This run uses the IHP SG13G2 PDK with a modified .lib file. The gates' delay, capacitance and power values were changed, so the results differ from those of the original IHP SG13G2. The other PDK files (.lef, .gds, wire RC) are unchanged.

[config.mk]
export PLATFORM = ihp-sg13g2
export DESIGN_NAME = write_buffer
export DESIGN_NICKNAME = d
export VERILOG_FILES = /design/src/rtl/write_buffer.sv
export SDC_FILE = /design/constraint.sdc
export NUM_CORES = 2
export LEC_CHECK = 0
export BUFFER_PORTS_ARGS = -buffer_cell sg13g2_buf_2
export CORE_MARGIN = 24
export CORE_UTILIZATION = 37
export CTS_CLUSTER_SIZE = 4
export DETAILED_ROUTE_END_ITERATION = 8
export LIB_FILES = /design/modified/sg13g2_stdcell_typ_1p20V_25C.lib
export PLACE_DENSITY_LB_ADDON = 0.1
export SETUP_SLACK_MARGIN = 0.02
export SLEW_MARGIN = 10
export SYNTH_ARGS = -nofsm -noshare
export SYNTH_HDL_FRONTEND = slang
export SYNTH_SLANG_ARGS = --single-unit
[constraint.sdc]
create_clock -name clk -period 2.4 [get_ports clk]
set_input_delay 0.24 -clock clk [delete_from_list [all_inputs] [get_ports clk]]
set_output_delay 0.24 -clock clk [all_outputs]
set_load 0.01 [all_outputs]
[src/rtl/write_buffer.sv]
`timescale 1ns/1ps
`default_nettype none
// ============================================================================
// write_buffer : posted write-back FIFO between data cache and memory write port
// Optional WBUF_COALESCE_EN: same-line evictions merge into a buffered entry.
// Revision: 1.0
// ============================================================================
module write_buffer #(
    parameter int DEPTH       = 4,
    parameter int PTR_BITS    = 2,
    parameter int ADDR_BITS   = 32,
    parameter int DATA_BITS   = 128,
    parameter int OFFSET_BITS = 4
) (
    input  logic                 clk,
    input  logic                 rst,
    input  logic                 enqE,
    input  logic [ADDR_BITS-1:0] enqAddr,
    input  logic [DATA_BITS-1:0] enqData,
    output logic                 enqReady,
    input  logic [ADDR_BITS-1:0] lkAddr,
    output logic                 lkHit,
    output logic [DATA_BITS-1:0] lkData,
    output logic [ADDR_BITS-1:0] wAddr,
    output logic                 wE,
    output logic [DATA_BITS-1:0] wData,
    input  logic                 wDone,
    output logic                 empty,
    output logic [PTR_BITS:0]    count
);

    localparam logic [PTR_BITS:0] FULL_COUNT = (PTR_BITS+1)'(DEPTH);

    typedef enum logic [1:0] {
        ST_IDLE   = 2'd0,
        ST_WRITE  = 2'd1,
        ST_RETIRE = 2'd2
    } state_t;

    state_t                state;
    state_t                state_nxt;

    logic [ADDR_BITS-1:0]  ent_addr [DEPTH];
    logic [DATA_BITS-1:0]  ent_data [DEPTH];
    logic [DEPTH-1:0]      ent_valid;
    logic [PTR_BITS-1:0]   head;
    logic [PTR_BITS-1:0]   tail;
    logic [PTR_BITS:0]     cnt;

    logic                  full;
    logic                  pop;
    logic                  latch;
    logic                  alloc;
    logic                  merge_cand;
    logic                  merge;
    logic [PTR_BITS-1:0]   merge_idx;
    logic [DATA_BITS-1:0]  head_data;
    logic [PTR_BITS-1:0]   lk_idx;
    logic                  unused_lk_offset;

    assign unused_lk_offset = ^lkAddr[OFFSET_BITS-1:0];

    // Walk entries oldest to youngest so the youngest match wins.
    always_comb begin
        lkHit  = 1'b0;
        lkData = '0;
        lk_idx = '0;
        for (int i = 0; i < DEPTH; i++) begin
            lk_idx = head + PTR_BITS'(i);
            if (ent_valid[lk_idx] &&
                ent_addr[lk_idx][ADDR_BITS-1:OFFSET_BITS] == lkAddr[ADDR_BITS-1:OFFSET_BITS]) begin
                lkHit  = 1'b1;
                lkData = ent_data[lk_idx];
            end
        end
    end

`ifdef WBUF_COALESCE_EN
    logic [PTR_BITS-1:0] mg_idx;

    // The head being written (or just latched in RETIRE) must not be modified.
    always_comb begin
        merge_cand = 1'b0;
        merge_idx  = '0;
        mg_idx     = '0;
        for (int i = 0; i < DEPTH; i++) begin
            mg_idx = head + PTR_BITS'(i);
            if (ent_valid[mg_idx] &&
                ent_addr[mg_idx][ADDR_BITS-1:OFFSET_BITS] == enqAddr[ADDR_BITS-1:OFFSET_BITS] &&
                !(i == 0 && state != ST_IDLE)) begin
                merge_cand = 1'b1;
                merge_idx  = mg_idx;
            end
        end
    end

    // A merge into the head on the IDLE latch edge forwards the new data.
    assign head_data = (merge && merge_idx == head) ? enqData : ent_data[head];
`else
    assign merge_cand = 1'b0;
    assign merge_idx  = '0;
    assign head_data  = ent_data[head];
`endif

    assign full     = (cnt == FULL_COUNT);
    assign enqReady = !full || merge_cand;
    assign merge    = enqE && enqReady && merge_cand;
    assign alloc    = enqE && enqReady && !merge_cand;
    assign empty    = (cnt == '0);
    assign count    = cnt;
    assign wE       = (state == ST_WRITE);

    always_ff @(posedge clk or negedge rst) begin
        if (!rst) begin
            ent_valid <= '0;
            head      <= '0;
            tail      <= '0;
            cnt       <= '0;
        end else begin
            if (pop) begin
                ent_valid[head] <= 1'b0;
                head            <= head + PTR_BITS'(1);
            end
            if (alloc) begin
                ent_valid[tail] <= 1'b1;
                tail            <= tail + PTR_BITS'(1);
            end
            cnt <= cnt + {{PTR_BITS{1'b0}}, alloc} - {{PTR_BITS{1'b0}}, pop};
        end
    end

    always_ff @(posedge clk) begin
        if (alloc) begin
            ent_addr[tail] <= enqAddr;
            ent_data[tail] <= enqData;
        end
        if (merge) begin
            ent_data[merge_idx] <= enqData;
        end
    end

    always_ff @(posedge clk or negedge rst) begin
        if (!rst) begin
            state <= ST_IDLE;
        end else begin
            state <= state_nxt;
        end
    end

    always_comb begin
        state_nxt = state;
        latch     = 1'b0;
        pop       = 1'b0;
        case (state)
            ST_IDLE: begin
                if (cnt != '0) begin
                    latch     = 1'b1;
                    state_nxt = ST_WRITE;
                end
            end
            ST_WRITE: begin
                if (wDone) begin
                    pop       = 1'b1;
                    state_nxt = ST_RETIRE;
                end
            end
            ST_RETIRE: begin
                // One low cycle on wE between lines restarts the memory's timer.
                if (cnt != '0) begin
                    latch     = 1'b1;
                    state_nxt = ST_WRITE;
                end else begin
                    state_nxt = ST_IDLE;
                end
            end
            default: state_nxt = ST_IDLE;
        endcase
    end

    always_ff @(posedge clk or negedge rst) begin
        if (!rst) begin
            wAddr <= '0;
            wData <= '0;
        end else if (latch) begin
            wAddr <= ent_addr[head];
            wData <= head_data;
        end
    end

endmodule
`default_nettype wire

[ihp-sg13g2_excerpts/config.mk]
# Some lines of ihp-sg13g2/config.mk
# The design's config.mk overrides what is set with ?=.
export DONT_USE_CELLS += \
sg13g2_lgcp_1 \
sg13g2_sighold \
sg13g2_slgcp_1 \
sg13g2_dfrbp_2
export IO_PLACER_V ?= Metal2
export IO_PLACER_H ?= Metal3
export CORE_MARGIN ?= 17.5
export PLACE_DENSITY ?= 0.65
export MIN_ROUTING_LAYER    ?= Metal2
export MAX_ROUTING_LAYER    ?= Metal5
[ihp-sg13g2_excerpts/tech.lef]
# Some lines of ihp-sg13g2/lef/sg13g2_tech.lef
LAYER Metal1
  TYPE ROUTING ;
  DIRECTION HORIZONTAL ;
  PITCH 0.42 ;
  WIDTH 0.16 ;
END Metal1
LAYER Metal2
  TYPE ROUTING ;
  DIRECTION VERTICAL ;
  PITCH 0.48 ;
  WIDTH 0.20 ;
END Metal2
LAYER Metal3
  TYPE ROUTING ;
  DIRECTION HORIZONTAL ;
  PITCH 0.42 ;
  WIDTH 0.20 ;
END Metal3
LAYER Metal4
  TYPE ROUTING ;
  DIRECTION VERTICAL ;
  PITCH 0.48 ;
  WIDTH 0.20 ;
END Metal4
LAYER Metal5
  TYPE ROUTING ;
  DIRECTION HORIZONTAL ;
  PITCH 0.42 ;
  WIDTH 0.20 ;
END Metal5
# Some lines of ihp-sg13g2/lef/sg13g2_stdcell.lef
SITE CoreSite
  CLASS CORE ;
  SIZE 0.48 BY 3.78 ;
END CoreSite
[ihp-sg13g2_excerpts/setRC.tcl]
# Some lines of ihp-sg13g2/setRC.tcl
# Resistance in kohm and capacitance in pF, per um of wire. Final timing uses extracted values instead.
set_layer_rc -layer Metal2 -resistance 2.53519E-03 -capacitance 1.69121E-04
set_layer_rc -layer Metal3 -resistance 1.54329E-03 -capacitance 1.82832E-04
set_layer_rc -layer Metal4 -resistance 6.31424E-04 -capacitance 1.66454E-04
set_layer_rc -layer Metal5 -resistance 6.84051E-04 -capacitance 8.57431E-05
set_wire_rc -signal -resistance 2.07259E-03 -capacitance 1.73072E-04
set_wire_rc -clock -resistance 2.48603E-03 -capacitance 1.44812E-04
[ihp-sg13g2_excerpts/modified/cells.lib]
/* modified .lib (not the original values) */
/* An excerpt, not the whole library; the values are the modified ones that the flow read. Cells:
   for some kinds of gate, the type with the most instances after synthesis. Some cells of the worst
   setup path after synthesis are included. Some of that path's arcs have their delay table, with
   only the index points near the path's slews and loads. Of an arc's conditions, only those that
   set its delay on the path are kept. The other tables are samples, cut to their first index
   points. Other cells, attributes and tables are omitted. */
/* /design/modified/sg13g2_stdcell_typ_1p20V_25C.lib (modified) */
library (sg13g2_stdcell_typ_1p20V_25C) {
  delay_model : table_lookup;
  capacitive_load_unit (1,pf);
  leakage_power_unit : "1pW";
  time_unit : "1ns";
  voltage_unit : "1V";
  input_threshold_pct_fall : 50;
  input_threshold_pct_rise : 50;
  nom_voltage : 1.2;
  output_threshold_pct_fall : 50;
  output_threshold_pct_rise : 50;
  slew_lower_threshold_pct_fall : 20;
  slew_lower_threshold_pct_rise : 20;
  slew_upper_threshold_pct_fall : 80;
  slew_upper_threshold_pct_rise : 80;
  power_lut_template (POWER_7x7ds1) {
    variable_1 : input_transition_time;
    variable_2 : total_output_net_capacitance;
  }
  lu_table_template (TIMING_DELAY_7x7ds1) {
    variable_1 : input_net_transition;
    variable_2 : total_output_net_capacitance;
  }
  power_lut_template (passive_POWER_7x1ds1) {
    variable_1 : input_transition_time;
  }
  cell (sg13g2_a21o_2) {
    area : 14.5152;
    pin (X) {
      direction : "output";
      function : "((A1*A2)+B1)";
      max_capacitance : 0.6;
      timing () {
        related_pin : "B1";
        timing_sense : positive_unate;
        timing_type : combinational;
        when : "(A1 * !A2)";
        cell_rise (TIMING_DELAY_7x7ds1) {
          index_1 ("0.0186, 0.0966");
          index_2 ("0.001, 0.0468");
          values ( \
            "0.0425218, 0.0967024", \
            "0.0706565, 0.126209" \
          );
        }
      }
    }
    pin (A1) {
      direction : "input";
      capacitance : 0.00286974;
    }
    pin (A2) {
      direction : "input";
      capacitance : 0.00286346;
    }
    pin (B1) {
      direction : "input";
      capacitance : 0.00272104;
    }
  }
  cell (sg13g2_a21oi_1) {
    area : 9.072;
    cell_leakage_power : 52.6594;
    pin (Y) {
      direction : "output";
      function : "!((A1*A2)+B1)";
      max_capacitance : 0.3;
      internal_power () {
        related_pin : "B1";
        rise_power (POWER_7x7ds1) {
          index_1 ("0.0186, 0.0966, 0.174");
          index_2 ("0.001, 0.0234, 0.039");
          values ( \
            "0.00207249, 0.002486, 0.00244785", \
            "0.00201756, 0.00225601, 0.0023004", \
            "0.00215988, 0.00218527, 0.00224026" \
          );
        }
      }
    }
    pin (A1) {
      direction : "input";
      capacitance : 0.00298378;
    }
    pin (A2) {
      direction : "input";
      capacitance : 0.003019;
    }
    pin (B1) {
      direction : "input";
      capacitance : 0.00284951;
    }
  }
  cell (sg13g2_and2_1) {
    area : 9.072;
    cell_leakage_power : 112.84;
    pin (X) {
      direction : "output";
      function : "(A*B)";
      max_capacitance : 0.3;
    }
    pin (A) {
      direction : "input";
      capacitance : 0.00216118;
    }
    pin (B) {
      direction : "input";
      capacitance : 0.0021557;
    }
  }
  cell (sg13g2_and4_1) {
    area : 14.5152;
    pin (X) {
      direction : "output";
      function : "(A*B*C*D)";
      max_capacitance : 0.3;
      timing () {
        related_pin : "D";
        timing_sense : positive_unate;
        timing_type : combinational;
        cell_rise (TIMING_DELAY_7x7ds1) {
          index_1 ("0.0186, 0.0966, 0.174");
          index_2 ("0.001, 0.0234");
          values ( \
            "0.106148, 0.169111", \
            "0.12739, 0.190644", \
            "0.142992, 0.207041" \
          );
        }
      }
    }
    pin (A) {
      direction : "input";
      capacitance : 0.0020143;
    }
    pin (B) {
      direction : "input";
      capacitance : 0.00212142;
    }
    pin (C) {
      direction : "input";
      capacitance : 0.00211751;
    }
    pin (D) {
      direction : "input";
      capacitance : 0.00212428;
    }
  }
  cell (sg13g2_buf_16) {
    area : 45.36;
    pin (X) {
      direction : "output";
      function : "A";
      max_capacitance : 4.8;
      timing () {
        related_pin : "A";
        timing_sense : positive_unate;
        timing_type : combinational;
        cell_fall (TIMING_DELAY_7x7ds1) {
          index_1 ("0.0186, 0.0966, 0.174");
          index_2 ("0.001, 0.3744");
          values ( \
            "0.0612292, 0.125673", \
            "0.0971523, 0.162851", \
            "0.121004, 0.188683" \
          );
        }
      }
    }
    pin (A) {
      direction : "input";
      capacitance : 0.0173909;
    }
  }
  cell (sg13g2_buf_2) {
    area : 9.072;
    cell_leakage_power : 103.481;
    pin (X) {
      direction : "output";
      function : "A";
      max_capacitance : 0.6;
    }
    pin (A) {
      direction : "input";
      capacitance : 0.00267165;
    }
  }
  cell (sg13g2_dfrbpq_1) {
    area : 48.9888;
    cell_leakage_power : 418.623;
    pin (Q) {
      direction : "output";
      function : "IQ";
      max_capacitance : 0.3;
      timing () {
        related_pin : "CLK";
        timing_sense : non_unate;
        timing_type : rising_edge;
        cell_rise (TIMING_DELAY_7x7ds1) {
          index_1 ("0.0186, 0.0966, 0.174");
          index_2 ("0.001, 0.0234, 0.039");
          values ( \
            "0.15006, 0.212694, 0.254277", \
            "0.186128, 0.249314, 0.291009", \
            "0.21077, 0.27384, 0.315524" \
          );
        }
      }
    }
    pin (CLK) {
      direction : "input";
      capacitance : 0.00301895;
      internal_power () {
        rise_power (passive_POWER_7x1ds1) {
          index_1 ("0.0186, 0.0966");
          values ( \
            "0.0114887, 0.0110869" \
          );
        }
      }
    }
    pin (D) {
      direction : "input";
      capacitance : 0.00154739;
    }
    pin (RESET_B) {
      direction : "input";
      capacitance : 0.00554446;
    }
    ff (IQ,IQN) {
      clear : "RESET_B'";
      clocked_on : "CLK";
      next_state : "D";
    }
  }
  cell (sg13g2_inv_1) {
    area : 5.4432;
    cell_leakage_power : 35.9118;
    pin (Y) {
      direction : "output";
      function : "!(A)";
      max_capacitance : 0.3;
      timing () {
        related_pin : "A";
        timing_sense : negative_unate;
        timing_type : combinational;
        cell_rise (TIMING_DELAY_7x7ds1) {
          index_1 ("0.0186, 0.0966");
          index_2 ("0.001, 0.0234");
          values ( \
            "0.01748, 0.0721624", \
            "0.0338584, 0.108272" \
          );
        }
      }
    }
    pin (A) {
      direction : "input";
      capacitance : 0.00226529;
    }
  }
  cell (sg13g2_mux2_1) {
    area : 18.144;
    cell_leakage_power : 140.413;
    pin (X) {
      direction : "output";
      function : "(!S*A0)+(S*A1)";
      max_capacitance : 0.3;
      timing () {
        related_pin : "S";
        timing_sense : negative_unate;
        timing_type : combinational;
        when : "(A0 * !A1)";
        cell_fall (TIMING_DELAY_7x7ds1) {
          index_1 ("0.0186, 0.0966, 0.174");
          index_2 ("0.001, 0.0234");
          values ( \
            "0.103955, 0.153513", \
            "0.128994, 0.178498", \
            "0.14495, 0.194365" \
          );
        }
      }
      internal_power () {
        related_pin : "S";
        rise_power (POWER_7x7ds1) {
          index_1 ("0.0186, 0.0966");
          index_2 ("0.001, 0.0234");
          values ( \
            "0.00980291, 0.010214", \
            "0.00970426, 0.0100945" \
          );
        }
      }
    }
    pin (A0) {
      direction : "input";
      capacitance : 0.00239127;
    }
    pin (A1) {
      direction : "input";
      capacitance : 0.00248076;
    }
    pin (S) {
      direction : "input";
      capacitance : 0.00434327;
    }
  }
  cell (sg13g2_nand2_1) {
    area : 7.2576;
    cell_leakage_power : 58.4968;
    pin (Y) {
      direction : "output";
      function : "!(A*B)";
      max_capacitance : 0.3;
    }
    pin (A) {
      direction : "input";
      capacitance : 0.0026262;
    }
    pin (B) {
      direction : "input";
      capacitance : 0.00271009;
    }
  }
  cell (sg13g2_nand4_1) {
    area : 10.8864;
    pin (Y) {
      direction : "output";
      function : "!(A*B*C*D)";
      max_capacitance : 0.3;
      timing () {
        related_pin : "D";
        timing_sense : negative_unate;
        timing_type : combinational;
        cell_fall (TIMING_DELAY_7x7ds1) {
          index_1 ("0.0186, 0.0966");
          index_2 ("0.001, 0.0234");
          values ( \
            "0.0771494, 0.242628", \
            "0.101178, 0.269686" \
          );
        }
      }
    }
    pin (A) {
      direction : "input";
      capacitance : 0.00261264;
    }
    pin (B) {
      direction : "input";
      capacitance : 0.00273941;
    }
    pin (C) {
      direction : "input";
      capacitance : 0.00275645;
    }
    pin (D) {
      direction : "input";
      capacitance : 0.0027294;
    }
  }
  cell (sg13g2_nor2_1) {
    area : 7.2576;
    cell_leakage_power : 60.5342;
    pin (Y) {
      direction : "output";
      function : "!(A+B)";
      max_capacitance : 0.3;
      timing () {
        related_pin : "A";
        timing_sense : negative_unate;
        timing_type : combinational;
        cell_rise (TIMING_DELAY_7x7ds1) {
          index_1 ("0.0186, 0.0966, 0.174");
          index_2 ("0.001, 0.0234");
          values ( \
            "0.0230713, 0.0951044", \
            "0.0360858, 0.112222", \
            "0.0431574, 0.127158" \
          );
        }
      }
    }
    pin (A) {
      direction : "input";
      capacitance : 0.00319271;
    }
    pin (B) {
      direction : "input";
      capacitance : 0.00306501;
    }
  }
  cell (sg13g2_o21ai_1) {
    area : 9.072;
    cell_leakage_power : 96.2464;
    pin (Y) {
      direction : "output";
      function : "!((A1+A2)*B1)";
      max_capacitance : 0.3;
      timing () {
        related_pin : "A1";
        timing_sense : negative_unate;
        timing_type : combinational;
        cell_rise (TIMING_DELAY_7x7ds1) {
          index_1 ("0.0186, 0.0966");
          index_2 ("0.001, 0.0234");
          values ( \
            "0.0340892, 0.11405", \
            "0.0486276, 0.130576" \
          );
        }
      }
    }
    pin (A1) {
      direction : "input";
      capacitance : 0.00350641;
    }
    pin (A2) {
      direction : "input";
      capacitance : 0.00347422;
    }
    pin (B1) {
      direction : "input";
      capacitance : 0.00333802;
    }
  }
  cell (sg13g2_or2_1) {
    area : 9.072;
    cell_leakage_power : 64.3412;
    pin (X) {
      direction : "output";
      function : "(A+B)";
      max_capacitance : 0.3;
    }
    pin (A) {
      direction : "input";
      capacitance : 0.00214781;
    }
    pin (B) {
      direction : "input";
      capacitance : 0.00199849;
    }
  }
  cell (sg13g2_or4_1) {
    area : 14.5152;
    pin (X) {
      direction : "output";
      function : "(A+B+C+D)";
      max_capacitance : 0.3;
      timing () {
        related_pin : "C";
        timing_sense : positive_unate;
        timing_type : combinational;
        cell_fall (TIMING_DELAY_7x7ds1) {
          index_1 ("0.0186, 0.0966");
          index_2 ("0.001, 0.0234, 0.039");
          values ( \
            "0.0897685, 0.136554, 0.159123", \
            "0.103607, 0.150737, 0.173215" \
          );
        }
      }
    }
    pin (A) {
      direction : "input";
      capacitance : 0.00225143;
    }
    pin (B) {
      direction : "input";
      capacitance : 0.00217252;
    }
    pin (C) {
      direction : "input";
      capacitance : 0.00214402;
    }
    pin (D) {
      direction : "input";
      capacitance : 0.00207259;
    }
  }
  cell (sg13g2_tiehi) {
    area : 7.2576;
    cell_leakage_power : 28.4524;
    pin (L_HI) {
      direction : "output";
      function : "1";
    }
  }
  cell (sg13g2_xnor2_1) {
    area : 14.5152;
    cell_leakage_power : 74.0115;
    pin (Y) {
      direction : "output";
      function : "!(A^B)";
      max_capacitance : 0.3;
      timing () {
        related_pin : "A";
        timing_sense : non_unate;
        timing_type : combinational;
        cell_rise (TIMING_DELAY_7x7ds1) {
          index_1 ("0.0186, 0.0966");
          index_2 ("0.001, 0.0234");
          values ( \
            "0.0456927, 0.156589", \
            "0.0688278, 0.18361" \
          );
        }
      }
    }
    pin (A) {
      direction : "input";
      capacitance : 0.00517205;
    }
    pin (B) {
      direction : "input";
      capacitance : 0.00468125;
    }
  }
}
(results with the modified .lib)
# Word-level counts from Yosys, hierarchy flattened
# Memories as Yosys holds them, arrays and structs flattened.
# Index checks and enable logic that the tools add are counted.
[totals]
reg_bits = 173
ram_bits = 640
inputBits = 196
out_inout_bits = 295
word_cells = 79
mem_count = 2
[classes]
n_addsub = 6
order_cmp = 7
eq_ne = 9
n_mux = 32
bitwise = 3
reduce_logical = 13
[mem_list]
columns = ["name", "words", "word_bits", "rd", "rd_clocked_by_memory_dff", "wr", "line_no", "text"]
rows = [
  ["ent_data", 4, 128, 4, 0, 1, "44", "logic [DATA_BITS-1:0] ent_data [DEPTH];"],
  ["ent_addr", 4, 32, 4, 0, 1, "43", "logic [ADDR_BITS-1:0] ent_addr [DEPTH];"],
]
[op_table]
columns = ["cell", "n"]
rows = [
  ["128-bit 2-to-1 mux", 4],
  ["28-bit equality test", 4],
  ["1-bit 2-to-1 mux", 17],
  ["2-bit by 3-bit less-than comparator with 1-bit output, second input constant", 5],
  ["1-bit binary-select mux with 2-bit select", 4],
  ["4-bit 2-to-1 mux", 2],
  ["1-bit logical AND", 7],
  ["2-bit case mux with 3 select lines", 1],
  ["2-bit by 1-bit adder with 2-bit output, second input constant", 2],
  ["2-bit adder, second input constant", 2],
  ["4-bit bitwise AND", 1],
  ["1-bit demux with 2-bit select", 2],
  ["2-bit by 1-bit >= comparator with 1-bit output, second input constant", 2],
  ["2-bit 2-to-1 mux", 2],
  ["4-bit NOT", 1],
  ["4-bit OR", 1],
  ["3-bit by 1-bit adder with 3-bit output", 1],
  ["3-bit equality test, second input constant", 1],
  ["3-bit logical NOT", 1],
  ["3-bit nonzero test", 1],
  ["3-bit by 1-bit subtractor with 3-bit output", 1],
  ["2-bit by 1-bit equality test with 1-bit output, second input constant", 1],
  ["2-bit equality test, second input constant", 1],
  ["2-bit logical NOT", 1],
  ["other kinds (5)", 5],
]

# Longest topological paths before layout
[depth]
ltp_word = 9
depth_mapped = 17
depth_no_buf = 9

# Worst setup path after synthesis
# Ideal clock, no wire load.
[synth_path]
path_type = "reg-to-output"
startpoint = "reg head[1]"
endpoint = "out lkData[106]"
arrival_time_ps = 1532
t_required_ps = 2160
path_slack_ps = 628
path_stages_with_launch = 17
n_path_buf = 8
cell_sequence = "dfrbpq_1 buf_16 buf_16 buf_16 buf_16 buf_16 mux2_1 a221oi_1 and4_1 a21o_2 nand4_1 or4_1 buf_8 buf_16 buf_16 o21ai_1 a22oi_1"
[synth_between]
elab_chain_cells = 7
elab_cells_between_ends = 25
cone_classes = "add/sub: 3; eq/ne: 4; mux: 12; reduce/logical: 4; memory: 2"
[synth_lines]
columns = ["item", "line_no", "text"]
rows = [
  ["start: declaration", "46", "logic [PTR_BITS-1:0] head;"],
  ["start signal: assignment", "122", "head <= head + PTR_BITS'(1);"],
  ["2-bit by 1-bit adder with 2-bit output (tied with other cells)", "69", "lk_idx = head + PTR_BITS'(i);"],
  ["memory 4 x 32 bit (tied with other cells)", "n/a", ""],
  ["28-bit equality test (tied with other cells)", "71", "ent_addr[lk_idx][ADDR_BITS-1:OFFSET_BITS] == lkAddr[ADDR_BITS-1:OFFSET_BITS]) begin"],
  ["1-bit logical AND or 128-bit 2-to-1 mux (tied branches)", "70", "if (ent_valid[lk_idx] &&"],
  ["128-bit 2-to-1 mux (2 in series)", "70", ""],
  ["128-bit 2-to-1 mux (*)", "70", ""],
  ["end: declaration", "23", "output logic [DATA_BITS-1:0] lkData,"],
]
# Every way passes the cells marked *; elsewhere a longest branch is shown, timed or not. The select of a mux whose other input is x is not followed.

# Worst setup path in the final report
[layout_path]
startpoint = "reg head[1]"
endpoint = "out lkData[108]"
# Same word-level chain as after synthesis.

# The excerpt's cells in the synthesized netlist
[synth_cells_by_type]
columns = ["cell_type", "n", "total_area_um2"]
rows = [
  ["mux2_1", 1539, 27923.6],
  ["dfrbpq_1", 813, 39827.9],
  ["a21oi_1", 509, 4617.6],
  ["nor2_1", 306, 2220.8],
  ["o21ai_1", 297, 2694.4],
  ["buf_2", 180, 1633.0],
  ["nand2_1", 161, 1168.5],
  ["and2_1", 108, 979.8],
  ["buf_16", 76, 3447.4],
  ["xnor2_1", 71, 1030.6],
  ["inv_1", 40, 217.7],
  ["or2_1", 23, 208.7],
  ["nand4_1", 20, 217.7],
  ["or4_1", 7, 101.6],
  ["and4_1", 4, 58.1],
  ["a21o_2", 1, 14.5],
  ["tiehi", 1, 7.3],
  ["other types (24)", 708, 8500.0],
  ["total", 4864, 94869.1],
]

# Slew, load and delay along the worst setup path after synthesis
# Ideal clock, no wire load.
[synth_launch]
path_type = "reg-to-output"
launch_clk_at_ns = 0.0000
[synth_arcs]
columns = ["cell_type", "pins", "edge_in_out", "in_slew_ns", "output_load_pF", "arc_delay_ns", "out_arrival_ns"]
rows = [
  ["dfrbpq_1", "CLK -> Q", "rise -> rise", 0.0000, 0.0177, 0.1880, 0.1880],
  ["buf_16", "A -> X", "rise -> rise", 0.0779, 0.0354, 0.0888, 0.2768],
  ["buf_16", "A -> X", "rise -> rise", 0.0247, 0.0704, 0.0705, 0.3473],
  ["buf_16", "A -> X", "rise -> rise", 0.0306, 0.0682, 0.0729, 0.4201],
  ["buf_16", "A -> X", "rise -> rise", 0.0304, 0.0751, 0.0741, 0.4942],
  ["buf_16", "A -> X", "rise -> rise", 0.0320, 0.0440, 0.0688, 0.5630],
  ["mux2_1", "S -> X", "rise -> fall", 0.0247, 0.0049, 0.1144, 0.6775],
  ["a221oi_1", "B1 -> Y", "fall -> rise", 0.0306, 0.0022, 0.0836, 0.7611],
  ["and4_1", "D -> X", "rise -> rise", 0.0748, 0.0028, 0.1264, 0.8875],
  ["a21o_2", "B1 -> X", "rise -> rise", 0.0290, 0.0028, 0.0484, 0.9360],
  ["nand4_1", "D -> Y", "rise -> fall", 0.0193, 0.0053, 0.1090, 1.0450],
  ["or4_1", "C -> X", "fall -> fall", 0.0922, 0.0086, 0.1188, 1.1638],
  ["buf_8", "A -> X", "fall -> fall", 0.0324, 0.0684, 0.0906, 1.2544],
  ["buf_16", "A -> X", "fall -> fall", 0.0399, 0.1197, 0.0916, 1.3460],
  ["buf_16", "A -> X", "fall -> fall", 0.0375, 0.0341, 0.0757, 1.4217],
  ["o21ai_1", "A1 -> Y", "fall -> rise", 0.0223, 0.0030, 0.0421, 1.4638],
  ["a22oi_1", "A1 -> Y", "rise -> fall", 0.0352, 0.0100, 0.0687, 1.5325],
]
[synth_capture]
arrival_time_ns = 1.5325
t_required_ns = 2.1600
path_slack_ns = 0.6275

(results with the modified .lib)
==> impl_metrics.yaml <==
floorplanning:
  initial_core_util_pct: 37.3
  die_w_um: 554
  io_pins: 491
  row_count: 133
  coreArea_mm2: 0.254
  n_tap_cell: 0
  fp.dieH_um: 554
  die_area_mm2: 0.307
pwr:
  power.leakage_nw: 4820
  ir_drop_v: 0.0187
  cellPowerDensity_mw_per_mm2: 752
  p_total_mw: 90.9
setup_path:
  critPathBufInv: 8
  critical_path_class: "register to primary output"
  slowest_stage: "dfrbpq_2"
  setup.worst_path.start_class: "register"
  crit_family: "buffers and inverters"
  crit_path_end_kind: "primary output"
  cp_max_fo: 8
  crit_chain: "buf_8, buf_4, mux2_1, nor2_1, nand2b_1, a21o_1, nor4_2, nand4_1, buf_2, buf_1, nor3_2, nor2_2, buf_2, buf_16, buf_8, a22oi_1, buf_2"
  crit_arrival_ns: 2.44
  cp_common_cell: "buf_2"
  critPathRequiredTime_ns: 2.16
  cpPeakStageDelay_ns: 0.21
routing:
  drc: 0
  via_per_inst: 6.12
  ant_nets: 0
  drt_wl_total_um: 243000
  drt_pass1_iterations: 5
  vias: 41500
  wl_per_cell_um: 35.9
  drt_iter0_drc: 1905
sta:
  slew_headroom_pct: 75.2
  finalMaxSlewViolations: 0
  tightest_slew_ns: 0.623
  fin_skew_ns: 0.0175
  setup_ws_ns: -0.275
  post-route-min-period_ns: 2.68
  finalSetupViolCount: 128
  clock.fmax_mhz: 374
  drv_fanout: 1
  final-hold-violation-count: 0
  rsz0062_at_grt: "yes"
  timing.final.crit_share_pct: 111
global_route:
  grt_start_max_net_pins: 17
  grt_pass1_vias: 44300
  grt_usage_pct: 10.0
  grt_pass1_wl_um: 351000
  antenna_found_initial: 1
  grt-ovfl-total: 0
final_layout:
  final_area_mm2: 0.121
  layout-drive-gt1-share_pct: 18.0
  n_antenna_cell: 0
  final_common_cell: "mux2_1"
  area_growth_pct: 27.4
  finish.net_count: 6956
  fillCellCount: 14500
  layout_common_cells: "mux2_1 (1537), dfrbpq_1 (812), tiehi (640), buf_2 (626), a21oi_1 (508)"
synthesis:
  ys_types: 41
  syn-cell-area_mm2: 0.0949
  syn_area_per_cell_um2: 19.5
  synth_warnings: 1
  ys_seq_area_share_pct: 42.0
  yosys_most_used_dff: "dfrbpq_1"
  syn_inst: 4864
  synth-seq-cells: 813
cts:
  htree_levels: 5
  cts_max_path_buffers: 4
  cts_tree: "built"
  cts.sinks: 813
  insertion_delay_ns: 0.43
  cts-root-buf: "buf_16"
  numCtsBuffers: 253
  cts.clk_slew.worst_paths_ns: 0.02
place:
  portBuffers: 486
  gp_routability_congestion: 0.542
  place_area_mm2: 0.105
  dp_hpwl_um: 195000
outcome:
  violations: "max-fanout violations, negative setup slack"
  status: "complete, but fails checks"
job:
  maxCapViolCount: 0
min_path:
  min_path_type: "register to register"
-- logic make-up after synthesis --
kind of cell              Yosys count  synth area share [%]
buffers and inverters             525                  8.37
muxes                            1553                  30.0
DFF                               813                  42.0
xor gates and xnor gates           78                  1.19
other                               1               0.00765
and+or+nand+nor                   832                  7.49
AOI/OAI and AO/OA                1062                  11.0
-- power by group --
| group | switching (mW) | internal [mW] |
|---|---|---|
| Combinational | 14.5 | 18.1 |
| Sequential | 2.99 | 29.2 |
| Clock | 6.10 | 20.0 |
| Total | 23.5 | 67.3 |
-- state kept, by name, indices dropped and copies added, names as in the netlist --
| signal | flops |
|---|---|
| count | 3 |
| ent_addr | 128 |
| tail | 2 |
| ent_valid | 4 |
| ent_data | 512 |
| state | 2 |
| wAddr | 32 |
| head | 2 |
| wData | 128 |
-- metrics by stage --
| step | instances | setup WS (ns) | utilization, % | setup TNS [ns] | hold WS [ns] |
|---|---|---|---|---|---|
| finish | 6772 | -0.275 | 47.5 | -26.86 | 0.273 |
| global route | 6772 | -0.589 | 47.5 | -67.81 | 0.215 |
| CTS | 6768 | -0.448 | 47.4 | -52.58 | 0.209 |
| detailed placement | 6330 | 0.0105 | 41.4 | 0 | 0.271 |
| global placement | 6330 | -0.0164 | 41.4 | -0.0453 | 0.269 |
| floorplan | 5503 | 0.628 | - | 0 | 0.261 |
-- final cells by class --
class                           count  area [um2]  area share, %
Multi-Input combinational cell   3525       47200           39.1
Sequential cell                   813       39800           33.0
Timing Repair Buffer             1483       16900           14.0
Clock buffer                      266       12000           9.95
Tie cell                          640        4640           3.84
Inverter                           44         247          0.204
Clock inverter                      1        7.26        0.00601
-- worst reg2reg max path, stage by stage (launching register included) --
cell	delay, ns
dfrbpq_2	0.21
buf_8	0.10
buf_2	0.10
buf_8	0.10
buf_4	0.15
buf_1	0.20
buf_1	0.22
buf_1	0.22
mux2_1	0.16
mux2_1	0.12
mux2_1	0.09
-- synth_stat cells, types with 20 or more instances --
cell type	number	area, um2
nor2_1	306	2220
mux2_1	1539	27900
o21ai_1	297	2690
a21oi_1	509	4620
nand2_1	161	1170
or2_1	23	209
buf_4	31	450
nor4_1	141	1530
buf_16	76	3450
a22oi_1	156	1690
a21oi_2	75	1090
buf_1	148	1070
nand4_1	20	218
inv_1	40	218
buf_2	180	1630
xnor2_1	71	1030
and2_1	108	980
dfrbpq_1	813	39800
buf_8	46	1090
-- path summary, 6_finish.rpt --
path | cells past startpoint | slack [ns] | from | to
min in group asynchronous | 2 | 0.42 | rst | wAddr[24]$_DFFE_PN0P_
worst max register to register | 10 | 0.60 | head[1]$_DFFE_PN0P_ | wData[21]$_DFFE_PN0P_
worst max-delay path | 17 | -0.28 | head[1]$_DFFE_PN0P_ | lkData[108]
worst min-delay path | 1 | 0.27 | wData[30]$_DFFE_PN0P_ | wData[30]$_DFFE_PN0P_
worst min register to register | 1 | 0.27 | wData[30]$_DFFE_PN0P_ | wData[30]$_DFFE_PN0P_
max in group asynchronous | 3 | 1.54 | rst | ent_valid[0]$_DFF_PN0_
-- timing repair --
item / 4_1_cts / 5_1_grt
pin swaps: 70 / 38
setup buffers: 9 / 4
endpoints found under the hold margin: 647 / 0
hold buffers: 162 / 0
endpoints found under the setup margin: 129 / 129
resized for setup: 92 / 19
-- per-layer routing --
layer	track usage (%)	wire length (um)
Metal5	0	167
Metal4	0.121	5610
Metal3	17.3	115000
Metal2	23.0	122000
No activity file was read; power rests on OpenSTA's default activity.
